## src/rtl/cdb_arbiter_if.sv

```systemverilog
// Common Data Bus bundle: functional-unit requests toward the arbiter and the
// registered broadcast back to the register file and reservation stations.
interface cdb_arbiter_if #(
    parameter int unsigned N  = 4,
    parameter int unsigned DW = 32,
    parameter int unsigned LW = 4
);
    localparam int unsigned PW = $clog2(N);

    logic            freeze;
    logic [N-1:0]    require;
    logic [N*DW-1:0] dataIn;
    logic [N*LW-1:0] labelIn;
    logic [N-1:0]    requireAC;
    logic            BCEN;
    logic [LW-1:0]   BClabel;
    logic [DW-1:0]   BCdata;
    logic [PW-1:0]   lastGrant;
    logic            protoErr;

    // Functional units and consumers
    modport master (
        output freeze, require, dataIn, labelIn,
        input  requireAC, BCEN, BClabel, BCdata, lastGrant, protoErr
    );

    // Arbiter
    modport slave (
        input  freeze, require, dataIn, labelIn,
        output requireAC, BCEN, BClabel, BCdata, lastGrant, protoErr
    );
endinterface

```

## src/rtl/cdb_arbiter.sv

```systemverilog
// Round-robin CDB arbiter: one grant per cycle, combinational accept in the
// request cycle, broadcast registered for the following cycle.
module cdb_arbiter #(
    parameter int unsigned N  = 4,
    parameter int unsigned DW = 32,
    parameter int unsigned LW = 4
) (
    input  logic          clk,
    input  logic          RST,
    cdb_arbiter_if.slave  bus
);
    localparam int unsigned PW = $clog2(N);

    logic [PW-1:0] ptr;
    logic [PW-1:0] winner;
    logic [PW-1:0] idx;
    logic          grant;
    logic [LW-1:0] win_label;
    logic [DW-1:0] win_data;
    logic [PW-1:0] ptr_next;

    // Search from ptr with wrap; reset and freeze suppress any grant
    always_comb begin
        grant         = 1'b0;
        winner        = '0;
        idx           = '0;
        bus.requireAC = '0;
        if (!RST && !bus.freeze) begin
            for (int unsigned k = 0; k < N; k++) begin
                idx = PW'((32'(ptr) + k) % N);
                if (!grant && bus.require[idx]) begin
                    grant  = 1'b1;
                    winner = idx;
                end
            end
        end
        if (grant) begin
            bus.requireAC[winner] = 1'b1;
        end
    end

    always_comb begin
        win_label = bus.labelIn[32'(winner) * LW +: LW];
        win_data  = bus.dataIn[32'(winner) * DW +: DW];
        ptr_next  = PW'((32'(winner) + 32'd1) % N);
    end

    // Label 0 still drains the unit but never reaches consumers as valid
    always_ff @(posedge clk) begin
        if (RST) begin
            ptr           <= '0;
            bus.BCEN      <= 1'b0;
            bus.BClabel   <= '0;
            bus.BCdata    <= '0;
            bus.lastGrant <= '0;
            bus.protoErr  <= 1'b0;
        end else if (grant) begin
            ptr           <= ptr_next;
            bus.lastGrant <= winner;
            bus.BClabel   <= win_label;
            bus.BCdata    <= win_data;
            bus.BCEN      <= (win_label != '0);
            if (win_label == '0) begin
                bus.protoErr <= 1'b1;
            end
        end else begin
            bus.BCEN <= 1'b0;
        end
    end
endmodule

```

## src/flat_wrapper.sv

```systemverilog
// flat-port wrapper written by rule: the top's interface ports become plain ports
module cdb_arbiter_flat 
#(
    parameter int unsigned N  = 4,
    parameter int unsigned DW = 32,
    parameter int unsigned LW = 4
)
  (clk, RST, bus_freeze, bus_require, bus_dataIn, bus_labelIn, bus_requireAC, bus_BCEN, bus_BClabel, bus_BCdata, bus_lastGrant, bus_protoErr);
  cdb_arbiter_if #(.N(N), .DW(DW), .LW(LW)) bus_i ();
  input  logic clk;
  input  logic RST;
  input wire logic [$bits(bus_i.freeze)-1:0] bus_freeze;
  input wire logic [$bits(bus_i.require)-1:0] bus_require;
  input wire logic [$bits(bus_i.dataIn)-1:0] bus_dataIn;
  input wire logic [$bits(bus_i.labelIn)-1:0] bus_labelIn;
  output wire logic [$bits(bus_i.requireAC)-1:0] bus_requireAC;
  output wire logic [$bits(bus_i.BCEN)-1:0] bus_BCEN;
  output wire logic [$bits(bus_i.BClabel)-1:0] bus_BClabel;
  output wire logic [$bits(bus_i.BCdata)-1:0] bus_BCdata;
  output wire logic [$bits(bus_i.lastGrant)-1:0] bus_lastGrant;
  output wire logic [$bits(bus_i.protoErr)-1:0] bus_protoErr;
  assign bus_i.freeze = bus_freeze;
  assign bus_i.require = bus_require;
  assign bus_i.dataIn = bus_dataIn;
  assign bus_i.labelIn = bus_labelIn;
  assign bus_requireAC = bus_i.requireAC;
  assign bus_BCEN = bus_i.BCEN;
  assign bus_BClabel = bus_i.BClabel;
  assign bus_BCdata = bus_i.BCdata;
  assign bus_lastGrant = bus_i.lastGrant;
  assign bus_protoErr = bus_i.protoErr;
  cdb_arbiter #(.N(N), .DW(DW), .LW(LW)) u_core (.clk(clk), .RST(RST), .bus(bus_i));
endmodule
```

## config.mk

```make
export PLATFORM = asap7
export DESIGN_NAME = cdb_arbiter_flat
export DESIGN_NICKNAME = d
export VERILOG_FILES = /design/src/rtl/cdb_arbiter_if.sv /design/src/rtl/cdb_arbiter.sv /design/src/flat_wrapper.sv
export SDC_FILE = /design/constraint.sdc
export NUM_CORES = 1
export LEC_CHECK = 0
export BUFFER_PORTS_ARGS = -buffer_cell BUFx2_ASAP7_75t_R
export CAP_MARGIN = 20
export CORE_MARGIN = 2
export CORE_UTILIZATION = 49
export CORNER = TC
export DETAILED_ROUTE_END_ITERATION = 16
export PLACE_DENSITY = 0.95
export RECOVER_POWER = 50
export SLEW_MARGIN = 20
export SYNTH_ARGS = -nofsm -noshare
export SYNTH_HDL_FRONTEND = slang
export SYNTH_SLANG_ARGS = --single-unit
```

## constraint.sdc

```tcl
# times in ps, capacitances in fF
create_clock -name clk -period 495 [get_ports clk]
set_input_delay 49.5 -clock clk [delete_from_list [all_inputs] [get_ports clk]]
set_output_delay 49.5 -clock clk [all_outputs]
set_load 5 [all_outputs]
```

==> results, run 1 <==
- The tool flagged a number of max-cap violations equal to 0.
- Post-CTS timing repair inserted 0 buffers for setup.
- Dividing total power by cell area gives a power density of 5321 nW/um^2.
- The number of antenna diodes in the final layout is 0.
- The share of synthesized area occupied by flip-flops and latches is 30.62%.
- Across the routed clock network, the largest skew measured is 3.662 ps.
- Data arrives at the worst endpoint at 424 ps.
- The post-placement cell count is 569.
- The H-tree depth is 2.
- At the pin with the least slew margin, the transition time is 159.5 ps.
- The largest vdd supply drop is 0.001530 V.
- The minimum clock period is 473.0 ps.
- The number of gates resized after CTS is 0.
- Dividing the detail-routed wire length by the instance count gives 2.496 um.
- The first TritonRoute pass finished after 4 iterations.
- The flow ran to the end, and the final reports show no timing, DRC or antenna violations.
- For this run, global-route usage on M2 was measured as 17.97%.
- Setup repair after global routing left no endpoint under its margin.
- The via-per-instance ratio is 7.646.
- After synthesis, the largest area contributor takes up 30.62% of total cell area.
- The die is 13.03 um wide.
- The analysis attributes to cell leakage a power of 45.16 nW.
- The first global-routing pass estimated 2123 um of wire.
- The most area-hungry cell type in the Yosys netlist is DFFHQNx1.
- The height of the die is 13.03 um.
- In the finished design, the share of the clock period the worst path needs comes to 95.56%.
- For this run, the number of Yosys warnings is 1.
- The class of the worst hold path is input port to flip-flop.
- For this block, the routed nets add up to 1440 um of wire.
- The later pin in the worst-skew pair is clocked with a latency of 54 ps.
- The overall power of the completed layout is 0.0002916 W.
- Cells with a size suffix above 1 make up 51.46% of the layout.
- The category of the worst setup path launch point is a flip-flop.
- Synthesis instantiated 26 different standard cells from the library.
- The number of global-route vias before repair came to 4101.
- The largest fanout on the critical path is 36.
- The clock root buffer is BUFx2.
- In this run the core area contains 32 standard-cell rows.
- The layout has 420 filler cells.
- Based on the critical path, the design can be clocked at up to 2114 MHz.
- Relative to the synthesized area, the layout overhead comes to 37.04%.
- Global routing used 9.808% of the available tracks across all layers.
- The HPWL after detailed placement is 1163 um.
- Dividing the synthesized area by the synthesized cell count gives 0.1194 um^2.
- The number of clock buffers added by TritonCTS is 5.
- Once layout is done, the placed cells without fillers occupy 54.81 um^2.
- Yosys attributes the largest share of cell area to DFFHQNx1 31%, AO222x2 14%, AO21x1 12%.
- The pin count of the biggest net entering global routing is 41.
- The die covers 169.9 um^2.
- The clock tree from TritonCTS is done.
- The register bit count reported by yosys is 42.
- The quantity of hold-fixing buffers added after cts is 0.
- The fraction of registers with async set or reset after synthesis is 0%.
- Setup slack on the critical path of the routed design comes to 21.99 ps.
- The final estimated routing congestion in global placement is 0.5709.
- After global routing the overflow that remains totals 0.
- The number of top-level pins is 195.
- The combined flip-flop and latch cell area is 12.25 um^2.
- Before CTS, the worst setup slack after placement is 84.47 ps.
- The multi-input logic area is 22.92 um^2.
- The area after detailed placement is 54.22 um^2.
- Counting every instance in the synthesized netlist gives 335.
- The violation count after the first detailed-routing iteration is 147.
- The number of nets handed over by synthesis was 486.
- The maximum count of clock buffers along a single path is 2.
- The final count of negative-setup-slack endpoints is 0.
- The count of final max-slew check failures is 0.
- The number of sinks driven by the clock tree is 42.
- The element type at the critical path end is an output port.
- For this configuration, the core starts out at a cell density of 51.64%.
- For the final routed database, the setup TNS stands at 0 ps.
- The global-route M4 utilization is 5.802%.
- The core outline area is 77.45 um^2.
- The netlist area before placement is 39.99 um^2.
- The post-detailed-route DRC marker count is 0.
- The detail route stage leaves a number of antenna-violating nets equal to 0.
- The M3 usage is 18.48%.
- The count of non-filler cells in the finished layout is 577.
- After clock tree synthesis, the clock-pin slew on the worst setup and hold paths is 38 ps.
- The net total in the final layout is 663.
- Detailed routing inserted a total of 4412 vias.
- Measured against its own limit, the worst slew margin works out to 50.16%.
- After global routing, the most crowded layer is M3.
- The critical path is of the flip-flop to output port type.
- The data required time at the worst endpoint is 446 ps.
- The dominant synthesized flop cell is DFFHQNx1.
- The final-report hold violation count is 0.
- During placement, the flow inserted port buffers numbering 194.
worst paths after layout:
path                           endpoint                  start  cells past startpoint  slack, ps
hold reg to reg   u_core.bus.BCdata[17]  u_core.bus.BCdata[17]                      2         62
setup / recovery       bus_requireAC[2]          u_core.ptr[1]                      6         22
setup reg to reg  u_core.bus.BCdata[15]          u_core.ptr[1]                      8         76
hold / removal     u_core.bus.BCdata[9]        bus_dataIn[105]                      3         36
registers in the layout, summed over array words and instances (netlist names):
name and flops:
u_core.bus.protoErr 1, u_core.ptr 2, u_core.bus.BCdata 32, u_core.bus.BCEN 1, u_core.bus.BClabel 4, u_core.bus.lastGrant 2
per-stage QoR:
stage	utilization, %	hold WS, ps
4_1_cts	70.76	34.41
2_1_floorplan	-	71.00
5_1_grt	70.76	31.63
6_report	70.76	35.56
3_3_place_gp	70.01	62.92
3_5_place_dp	70.01	63.35
cells in the final DEF (no fill, tap or decap), drive strengths merged:
| cell type | n |
|---|---|
| AND2 | 3 |
| AND3 | 40 |
| AND4 | 1 |
| AO21 | 53 |
| AO221 | 6 |
| AO222 | 32 |
| AO32 | 26 |
| AOI21 | 3 |
| AOI22 | 1 |
| AOI221 | 1 |
| BUF | 207 |
| DFFHQN | 42 |
| INV | 57 |
| NAND2 | 3 |
| NOR2 | 5 |
| OA21 | 8 |
| OA211 | 5 |
| OA31 | 2 |
| OR2 | 3 |
| OR3 | 13 |
| OR4 | 2 |
synth_stat cells, drive strengths merged (3+ instances only):
cell type	n
DFFHQN	42
AO32	26
AO222	32
OA21	8
NOR2	5
INV	56
AO21	53
OR3	13
OA211	5
AOI21	3
OR2	3
AND3	40
NAND2	3
AO221	6
AND2	3
BUF	30
area by class of cell:
type / instances / share of cell area, %
clock buffer: 7 / 0.9311
sequential: 42 / 22.35
tap: 64 / 3.405
inverter: 56 / 4.496
timing repair buffer: 200 / 26.87
multi-input combinational: 207 / 41.82
clock inverter: 1 / 0.1330
critical path, cell delays in order (launching register included):
cell and delay [ps]:
DFFHQNx1 79, INVx2 25, AO21x1 30, AOI221x1 65, BUFx6f 48, NOR2x2 56, BUFx2 49
report_power, final:
| group | internal [W] | switching (W) | total, W |
|---|---|---|---|
| Clock | 0.0000151 | 0.0000331 | 0.0000482 |
| Sequential | 0.000114 | 0.00000464 | 0.000118 |
| Combinational | 0.0000609 | 0.0000641 | 0.000125 |
| Total | 0.000190 | 0.000102 | 0.000292 |
cells by family (layout without fill, tap and decap cells):
logic type	Yosys count	count (layout)	synth area share, %
DFF	42	42	30.62
buffers and inverters	86	264	12.07
AOI/OAI and AO/OA	137	137	41.71
and+or+nand+nor	70	70	15.60
metal layers:
layer,wire (um),vias to the layer above
M7,0,-
M6,0,2
M3,612,449
M4,270,116
M1,-,1638
M2,402,2205
M5,154,2
Power figures use the tool's default switching activity.
==> run 2: changes to the inputs <==
GPL_TIMING_DRIVEN = 0   (was unset)
MAX_ROUTING_LAYER = M5   (was unset)
==> results, run 2 (synthesized netlist as in run 1, its figures left out) <==
- Run status: finished, final reports clean (unchanged).
- Largest registers ranked by flip-flop count: u_core.bus.BCdata (32), u_core.bus.BClabel (4) (unchanged).
- The global-route usage over all layers was 13.32% (was 9.808%).
- The clock transition at the register clock pins on the worst setup and hold paths after CTS is 42 ps (was 38 ps).
- The detailed-route wire length per cell is 2.516 um (was 2.496 um).
- The remaining max-slew budget at the tightest pin is 76.17% (was 50.16%).
- The share of the cycle needed by the critical path after routing is 90.11% (was 95.56%).
- The element type at the critical path end was an output port (unchanged).
- The total die area is 169.9 um^2 (unchanged).
- The register with the highest flop count is u_core.bus.BCdata (unchanged).
- The final-report hold violation count is 0 (unchanged).
- The number of cells on the worst hold path is 4 (was 3).
- The count of buffers inserted at the top-level ports is 194 (unchanged).
- The flip-flop count of the largest register after layout is 32 (unchanged).
- The overall power of the completed layout is 0.0003240 W (was 0.0002916 W).
- The starting density of the core is 51.64% (unchanged).
- The number of maximum-capacitance constraint violations was 0 (unchanged).
- The clock latency on the worst-skew pair is 54 ps (about the same).
- The final clock skew came to 4.138 ps (was 3.662 ps).
- The clock tree from TritonCTS is done (unchanged).
- The ratio of total power to cell area is 5680 nW/um^2 (was 5321 nW/um^2).
- The pin count of the biggest net entering global routing is 14 (was 41).
- The data arrival time of the critical path is 397 ps (was 424 ps).
- The total negative setup slack came to 0 ps (unchanged).
- The final worst setup slack came to 48.98 ps (was 21.99 ps).
- The area after detailed placement came to 56.00 um^2 (was 54.22 um^2).
- The data required time at the worst endpoint is 446 ps (about the same).
- The commonest non-fill, non-tap cell in the layout is BUFx2 (unchanged).
- Commonest cells after routing, fill and taps aside: 222 x BUFx2, 56 x INVx1, 53 x AO21x1 (was 201 x BUFx2, 55 x INVx1, 53 x AO21x1).
- The number of gates resized after CTS is 0 (unchanged).
- The leakage power is 48.51 nW (was 45.16 nW).
- The number of buffers created by CTS is 5 (unchanged).
- The clock root buffer is BUFx2 (unchanged).
- The final routed wirelength across all metal layers was 1512 um (was 1440 um).
- The post-CTS repair timing setup buffer count was 0 (unchanged).
- The count of vias placed by the detailed router came to 4412 (unchanged).
- The count of antenna-violating nets left after detailed routing was 0 (unchanged).
- The count of non-filler cells in the finished layout is 601 (was 577).
- The number of sinks driven by the clock tree is 42 (unchanged).
- The final estimated routing congestion in global placement is 0.6084 (was 0.5709).
- The die width is 13.03 um (unchanged).
- RSZ-0062 raised after global routing: no (unchanged).
- The class of the worst hold path is input port to flip-flop (unchanged).
- The HPWL after detailed placement is 1264 um (was 1163 um).
- The number of iterations in the first detailed-routing pass is 4 (unchanged).
- The fraction of layout cells with a size suffix above 1 is 53.45% (was 51.46%).
- The count of inserted antenna diode cells is 0 (unchanged).
- The violation count after the first detailed-routing iteration was 131 (was 147).
- The post-placement cell count is 593 (was 569).
- The number of cell instances on the worst register-to-register path is 8 (unchanged).
- The wire length of the first global-routing pass is 2186 um (was 2123 um).
- The largest fanout on the critical path is 10 (was 36).
- The worst-case setup slack after placement came to 129.0 ps (was 84.47 ps).
- The slew of the pin with the lowest slew margin is 76.26 ps (was 159.5 ps).
- The maximum clock frequency is 2242 MHz (was 2114 MHz).
- The count of final max-slew check failures was 0 (unchanged).
- The start-to-end type of the worst setup path was flip-flop to output port (unchanged).
- The quantity of hold-fixing buffers added after cts was 0 (unchanged).
- The maximum count of clock buffers along a single path is 2 (unchanged).
- The area overhead of the layout relative to synthesis was 42.62% (was 37.04%).
- The final instance area was 57.04 um^2 (was 54.81 um^2).
- The core outline area was 77.45 um^2 (unchanged).
- The post-detailed-route DRC marker count is 0 (unchanged).
- The category of the worst setup path launch point is a flip-flop (unchanged).
- The via-per-instance ratio is 7.341 (was 7.646).
- The number of top-level pins is 195 (unchanged).
- The largest vdd supply drop was 0.002335 V (was 0.001530 V).
- The final count of negative-setup-slack endpoints is 0 (unchanged).
- The H-tree depth is 2 (unchanged).
- The total congestion overflow is 0 (unchanged).
- The minimum clock period came to 446.0 ps (was 473.0 ps).
- The net total in the final layout is 687 (was 663).
- The number of global-route vias before repair was 4331 (was 4101).
- The placement row count is 32 (unchanged).
- The height of the die is 13.03 um (unchanged).
run 2: cell types whose count changed in the layout (fill, tap and decap cells not counted):
| cell | change |
|---|---|
| BUFx10 | +1 |
| BUFx2 | +21 |
| BUFx24 | +1 |
| BUFx3 | +2 |
| BUFx4f | +1 |
| BUFx6f | -1 |
| INVx1 | +1 |
| INVx2 | -1 |
| INVx3 | -1 |
run 2: cell type report:
type / count / area [um^2]
plain buffers: 30 / 2.289
repair buffers: 194 / 14.14
fillers: 426 / 20.41
well taps: 64 / 1.866
flip-flops and latches: 42 / 12.25
clock buffers: 8 / 1.123
inverters: 56 / 2.449
multi-input cells: 207 / 22.92
run 2: layer usage:
| layer | vias to the layer above | track usage, % | routed length (um) |
|---|---|---|---|
| M1 | 1686 | - | - |
| M7 | - | - | 0 |
| M6 | 0 | - | 0 |
| M2 | 2175 | 18.68 | 440 |
| M5 | 0 | 7.689 | 189 |
| M3 | 426 | 18.70 | 629 |
| M4 | 125 | 5.731 | 252 |
run 2: worst max-delay path, stage by stage (launching register included):
cell and delay [ps]:
DFFHQNx1 80, INVx1 34, AO21x1 37, AOI221x1 34
BUFx2 45, AND3x2 44, BUFx3 32, BUFx2 33
run 2: worst paths after layout:
check	startpoint	to	slack (ps)
setup / recovery	u_core.ptr[1]	bus_requireAC[3]	49
hold reg to reg	u_core.bus.BCdata[2]	u_core.bus.BCdata[2]	62
setup reg to reg	u_core.ptr[1]	u_core.bus.BCdata[0]	120
hold / removal	RST	u_core.bus.BCdata[25]	35
run 2: power by group:
part	total, W	internal [W]	switching (W)
Sequential	0.000118	0.000114	0.00000473
Clock	0.0000772	0.0000424	0.0000348
Combinational	0.000128	0.0000629	0.0000654
Total	0.000324	0.000219	0.000105
run 2: metrics by stage:
stage | hold WS, ps | utilization, %
2_1_floorplan | 71.00 | -
3_3_place_gp | 63.08 | 72.31
3_5_place_dp | 63.39 | 72.31
4_1_cts | 34.15 | 73.76
5_1_grt | 31.78 | 73.64
6_report | 35.06 | 73.64
==> run 3: changes to the inputs <==
PLACE_DENSITY = 0.88   (was 0.95)
==> results, run 3 (synthesized netlist as in run 1, its figures left out) <==
- The total negative setup slack is 0 ps (unchanged).
- The total die area came to 169.9 um^2 (unchanged).
- The fraction of layout cells with a size suffix above 1 came to 53.45% (unchanged).
- The start-to-end type of the worst setup path is flip-flop to output port (unchanged).
- The count of vias placed by the detailed router is 4447 (was 4412).
- The height of the die is 13.03 um (unchanged).
- The final count of negative-setup-slack endpoints came to 0 (unchanged).
- The via-per-instance ratio is 7.399 (was 7.341).
- The count of antenna-violating nets left after detailed routing came to 0 (unchanged).
- The final estimated routing congestion in global placement is 0.6071 (was 0.6084).
- The total congestion overflow is 0 (unchanged).
- The quantity of hold-fixing buffers added after cts is 0 (unchanged).
- The M3 wire length was 634 um (was 629 um).
- The data arrival time of the critical path is 395 ps (was 397 ps).
- The number of maximum-capacitance constraint violations is 0 (unchanged).
- The detailed-route wire length per cell is 2.493 um (was 2.516 um).
- The clock transition at the register clock pins on the worst setup and hold paths after CTS is 39 ps (was 42 ps).
- The M4 wire length is 237 um (was 252 um).
- The net total in the final layout is 687 (unchanged).
- The maximum count of clock buffers along a single path is 2 (unchanged).
- The share of the cycle needed by the critical path after routing came to 89.75% (was 90.11%).
- The HPWL after detailed placement is 1262 um (was 1264 um).
- The number of gates resized after CTS is 0 (unchanged).
- The number of buffers created by CTS came to 5 (unchanged).
- The maximum clock frequency is 2251 MHz (was 2242 MHz).
- The die width is 13.03 um (unchanged).
- The critical path's largest stage delay is 81 ps (was 80 ps).
- The clock latency on the worst-skew pair is 55 ps (was 54 ps).
- The final-report hold violation count is 0 (unchanged).
- The final clock skew is 4.375 ps (was 4.138 ps).
- The master of the slowest instance on the critical path is DFFHQNx1 (unchanged).
- The ratio of total power to cell area is 5376 nW/um^2 (was 5680 nW/um^2).
- The count of final max-slew check failures was 0 (unchanged).
- Commonest cells after routing, fill and taps aside: 223 x BUFx2, 56 x INVx1, 53 x AO21x1 (was 222 x BUFx2, 56 x INVx1, 53 x AO21x1).
- The placement row count is 32 (unchanged).
- The wire length on M2 is 430 um (was 440 um).
- The kind of cell with the highest combined delay on the critical path is buffers and inverters (unchanged).
- The clock root buffer is BUFx2 (unchanged).
- RSZ-0062 raised after global routing: no (unchanged).
- The leakage power came to 47.86 nW (was 48.51 nW).
- The largest vdd supply drop was 0.001435 V (was 0.002335 V).
- The final instance area came to 56.67 um^2 (was 57.04 um^2).
- The slew of the pin with the lowest slew margin is 75.71 ps (was 76.26 ps).
- The number of iterations in the first detailed-routing pass is 4 (unchanged).
- The largest fanout on the critical path was 10 (unchanged).
- The most prevalent standard cell on the critical path was BUFx2 (unchanged).
- The buffers plus inverters on the worst setup path was 4 (unchanged).
- The number of top-level pins is 195 (unchanged).
- The flip-flop count of the largest register after layout is 32 (unchanged).
- The commonest non-fill, non-tap cell in the layout was BUFx2 (unchanged).
- The post-detailed-route DRC marker count is 0 (unchanged).
- The reg2reg setup slack was 121 ps (was 120 ps).
- Largest registers ranked by flip-flop count: u_core.bus.BCdata (32), u_core.bus.BClabel (4) (unchanged).
- The starting density of the core is 51.64% (unchanged).
- The clock tree from TritonCTS is done (unchanged).
- The core outline area came to 77.45 um^2 (unchanged).
- The area after detailed placement is 56.00 um^2 (unchanged).
- The class of the worst hold path is input port to flip-flop (unchanged).
- The global-route usage over all layers is 13.35% (was 13.32%).
- The element type at the critical path end is an output port (unchanged).
- The violation count after the first detailed-routing iteration is 131 (unchanged).
- The register with the highest flop count is u_core.bus.BCdata (unchanged).
- The pin count of the biggest net entering global routing is 13 (was 14).
- The H-tree depth is 2 (unchanged).
- Run status: finished, final reports clean (unchanged).
- The number of sinks driven by the clock tree was 42 (unchanged).
- The wire length of the first global-routing pass is 2170 um (was 2186 um).
- The post-CTS repair timing setup buffer count is 0 (unchanged).
- Ordered cell list for the critical path: INVx1 -> AO21x1 -> AOI221x1 -> BUFx2 -> AND3x2 -> BUFx3 -> BUFx2 (unchanged).
- The category of the worst setup path launch point is a flip-flop (unchanged).
- The count of buffers inserted at the top-level ports is 194 (unchanged).
- The area overhead of the layout relative to synthesis was 41.71% (was 42.62%).
- The minimum clock period is 444.3 ps (was 446.0 ps).
- The data required time at the worst endpoint is 446 ps (about the same).
- The remaining max-slew budget at the tightest pin is 76.34% (was 76.17%).
- The count of inserted antenna diode cells was 0 (unchanged).
- The number of global-route vias before repair is 4297 (was 4331).
- The final routed wirelength across all metal layers is 1498 um (was 1512 um).
run 3: cell types whose count changed in the layout (fill, tap and decap cells not counted):
cell    change
BUFx2       +1
BUFx24      -1
run 3: power by group:
group | switching (W) | internal [W]
Sequential | 0.00000463 | 0.000114
Combinational | 0.0000655 | 0.0000629
Clock | 0.0000335 | 0.0000243
run 3: final timing paths:
kind,start,endpoint,cells after the start
setup reg to reg,u_core.ptr[1],u_core.bus.BCdata[17],8
setup / recovery,u_core.ptr[1],bus_requireAC[3],7
hold / removal,RST,u_core.bus.BCdata[25],4
hold reg to reg,u_core.bus.BCdata[28],u_core.bus.BCdata[28],2
run 3: cell type report:
cell class	instances	area, um^2
multi-input combinational	207	22.92
fill	474	20.78
timing repair buffer	194	14.14
sequential	42	12.25
inverter	56	2.449
buffer	30	2.289
tap	64	1.866
clock buffer	8	0.7582
run 3: routing by layer:
layer  vias to the layer above  track usage [%]  share of wire [%]
M2                        2205            18.51                 29
M4                         134            5.257                 16
M6                           0                -                  0
M5                           0            7.567                 13
M7                           -                -                  0
M1                        1686                -                  -
M3                         422            19.39                 42
run 3: worst reg2reg max path, stage by stage (launching register included):
cell	delay [ps]
DFFHQNx1	81
INVx1	33
AO21x1	38
AOI221x1	33
BUFx2	44
AND3x2	44
BUFx3	32
AO222x2	33
AO32x1	24
run 3: metrics by stage:
step	worst slack [ps]	instances	hold WS [ps]	utilization, %	power (W)
after floorplan	168.4	335	71.00	-	0.0002099
after global placement	137.6	593	62.96	72.31	0.0002498
after detailed placement	137.0	593	63.56	72.31	0.0002517
after CTS	67.98	601	32.32	73.29	0.0003053
after global routing	36.64	601	30.34	73.17	0.0003138
final	50.73	601	33.53	73.17	0.0003047
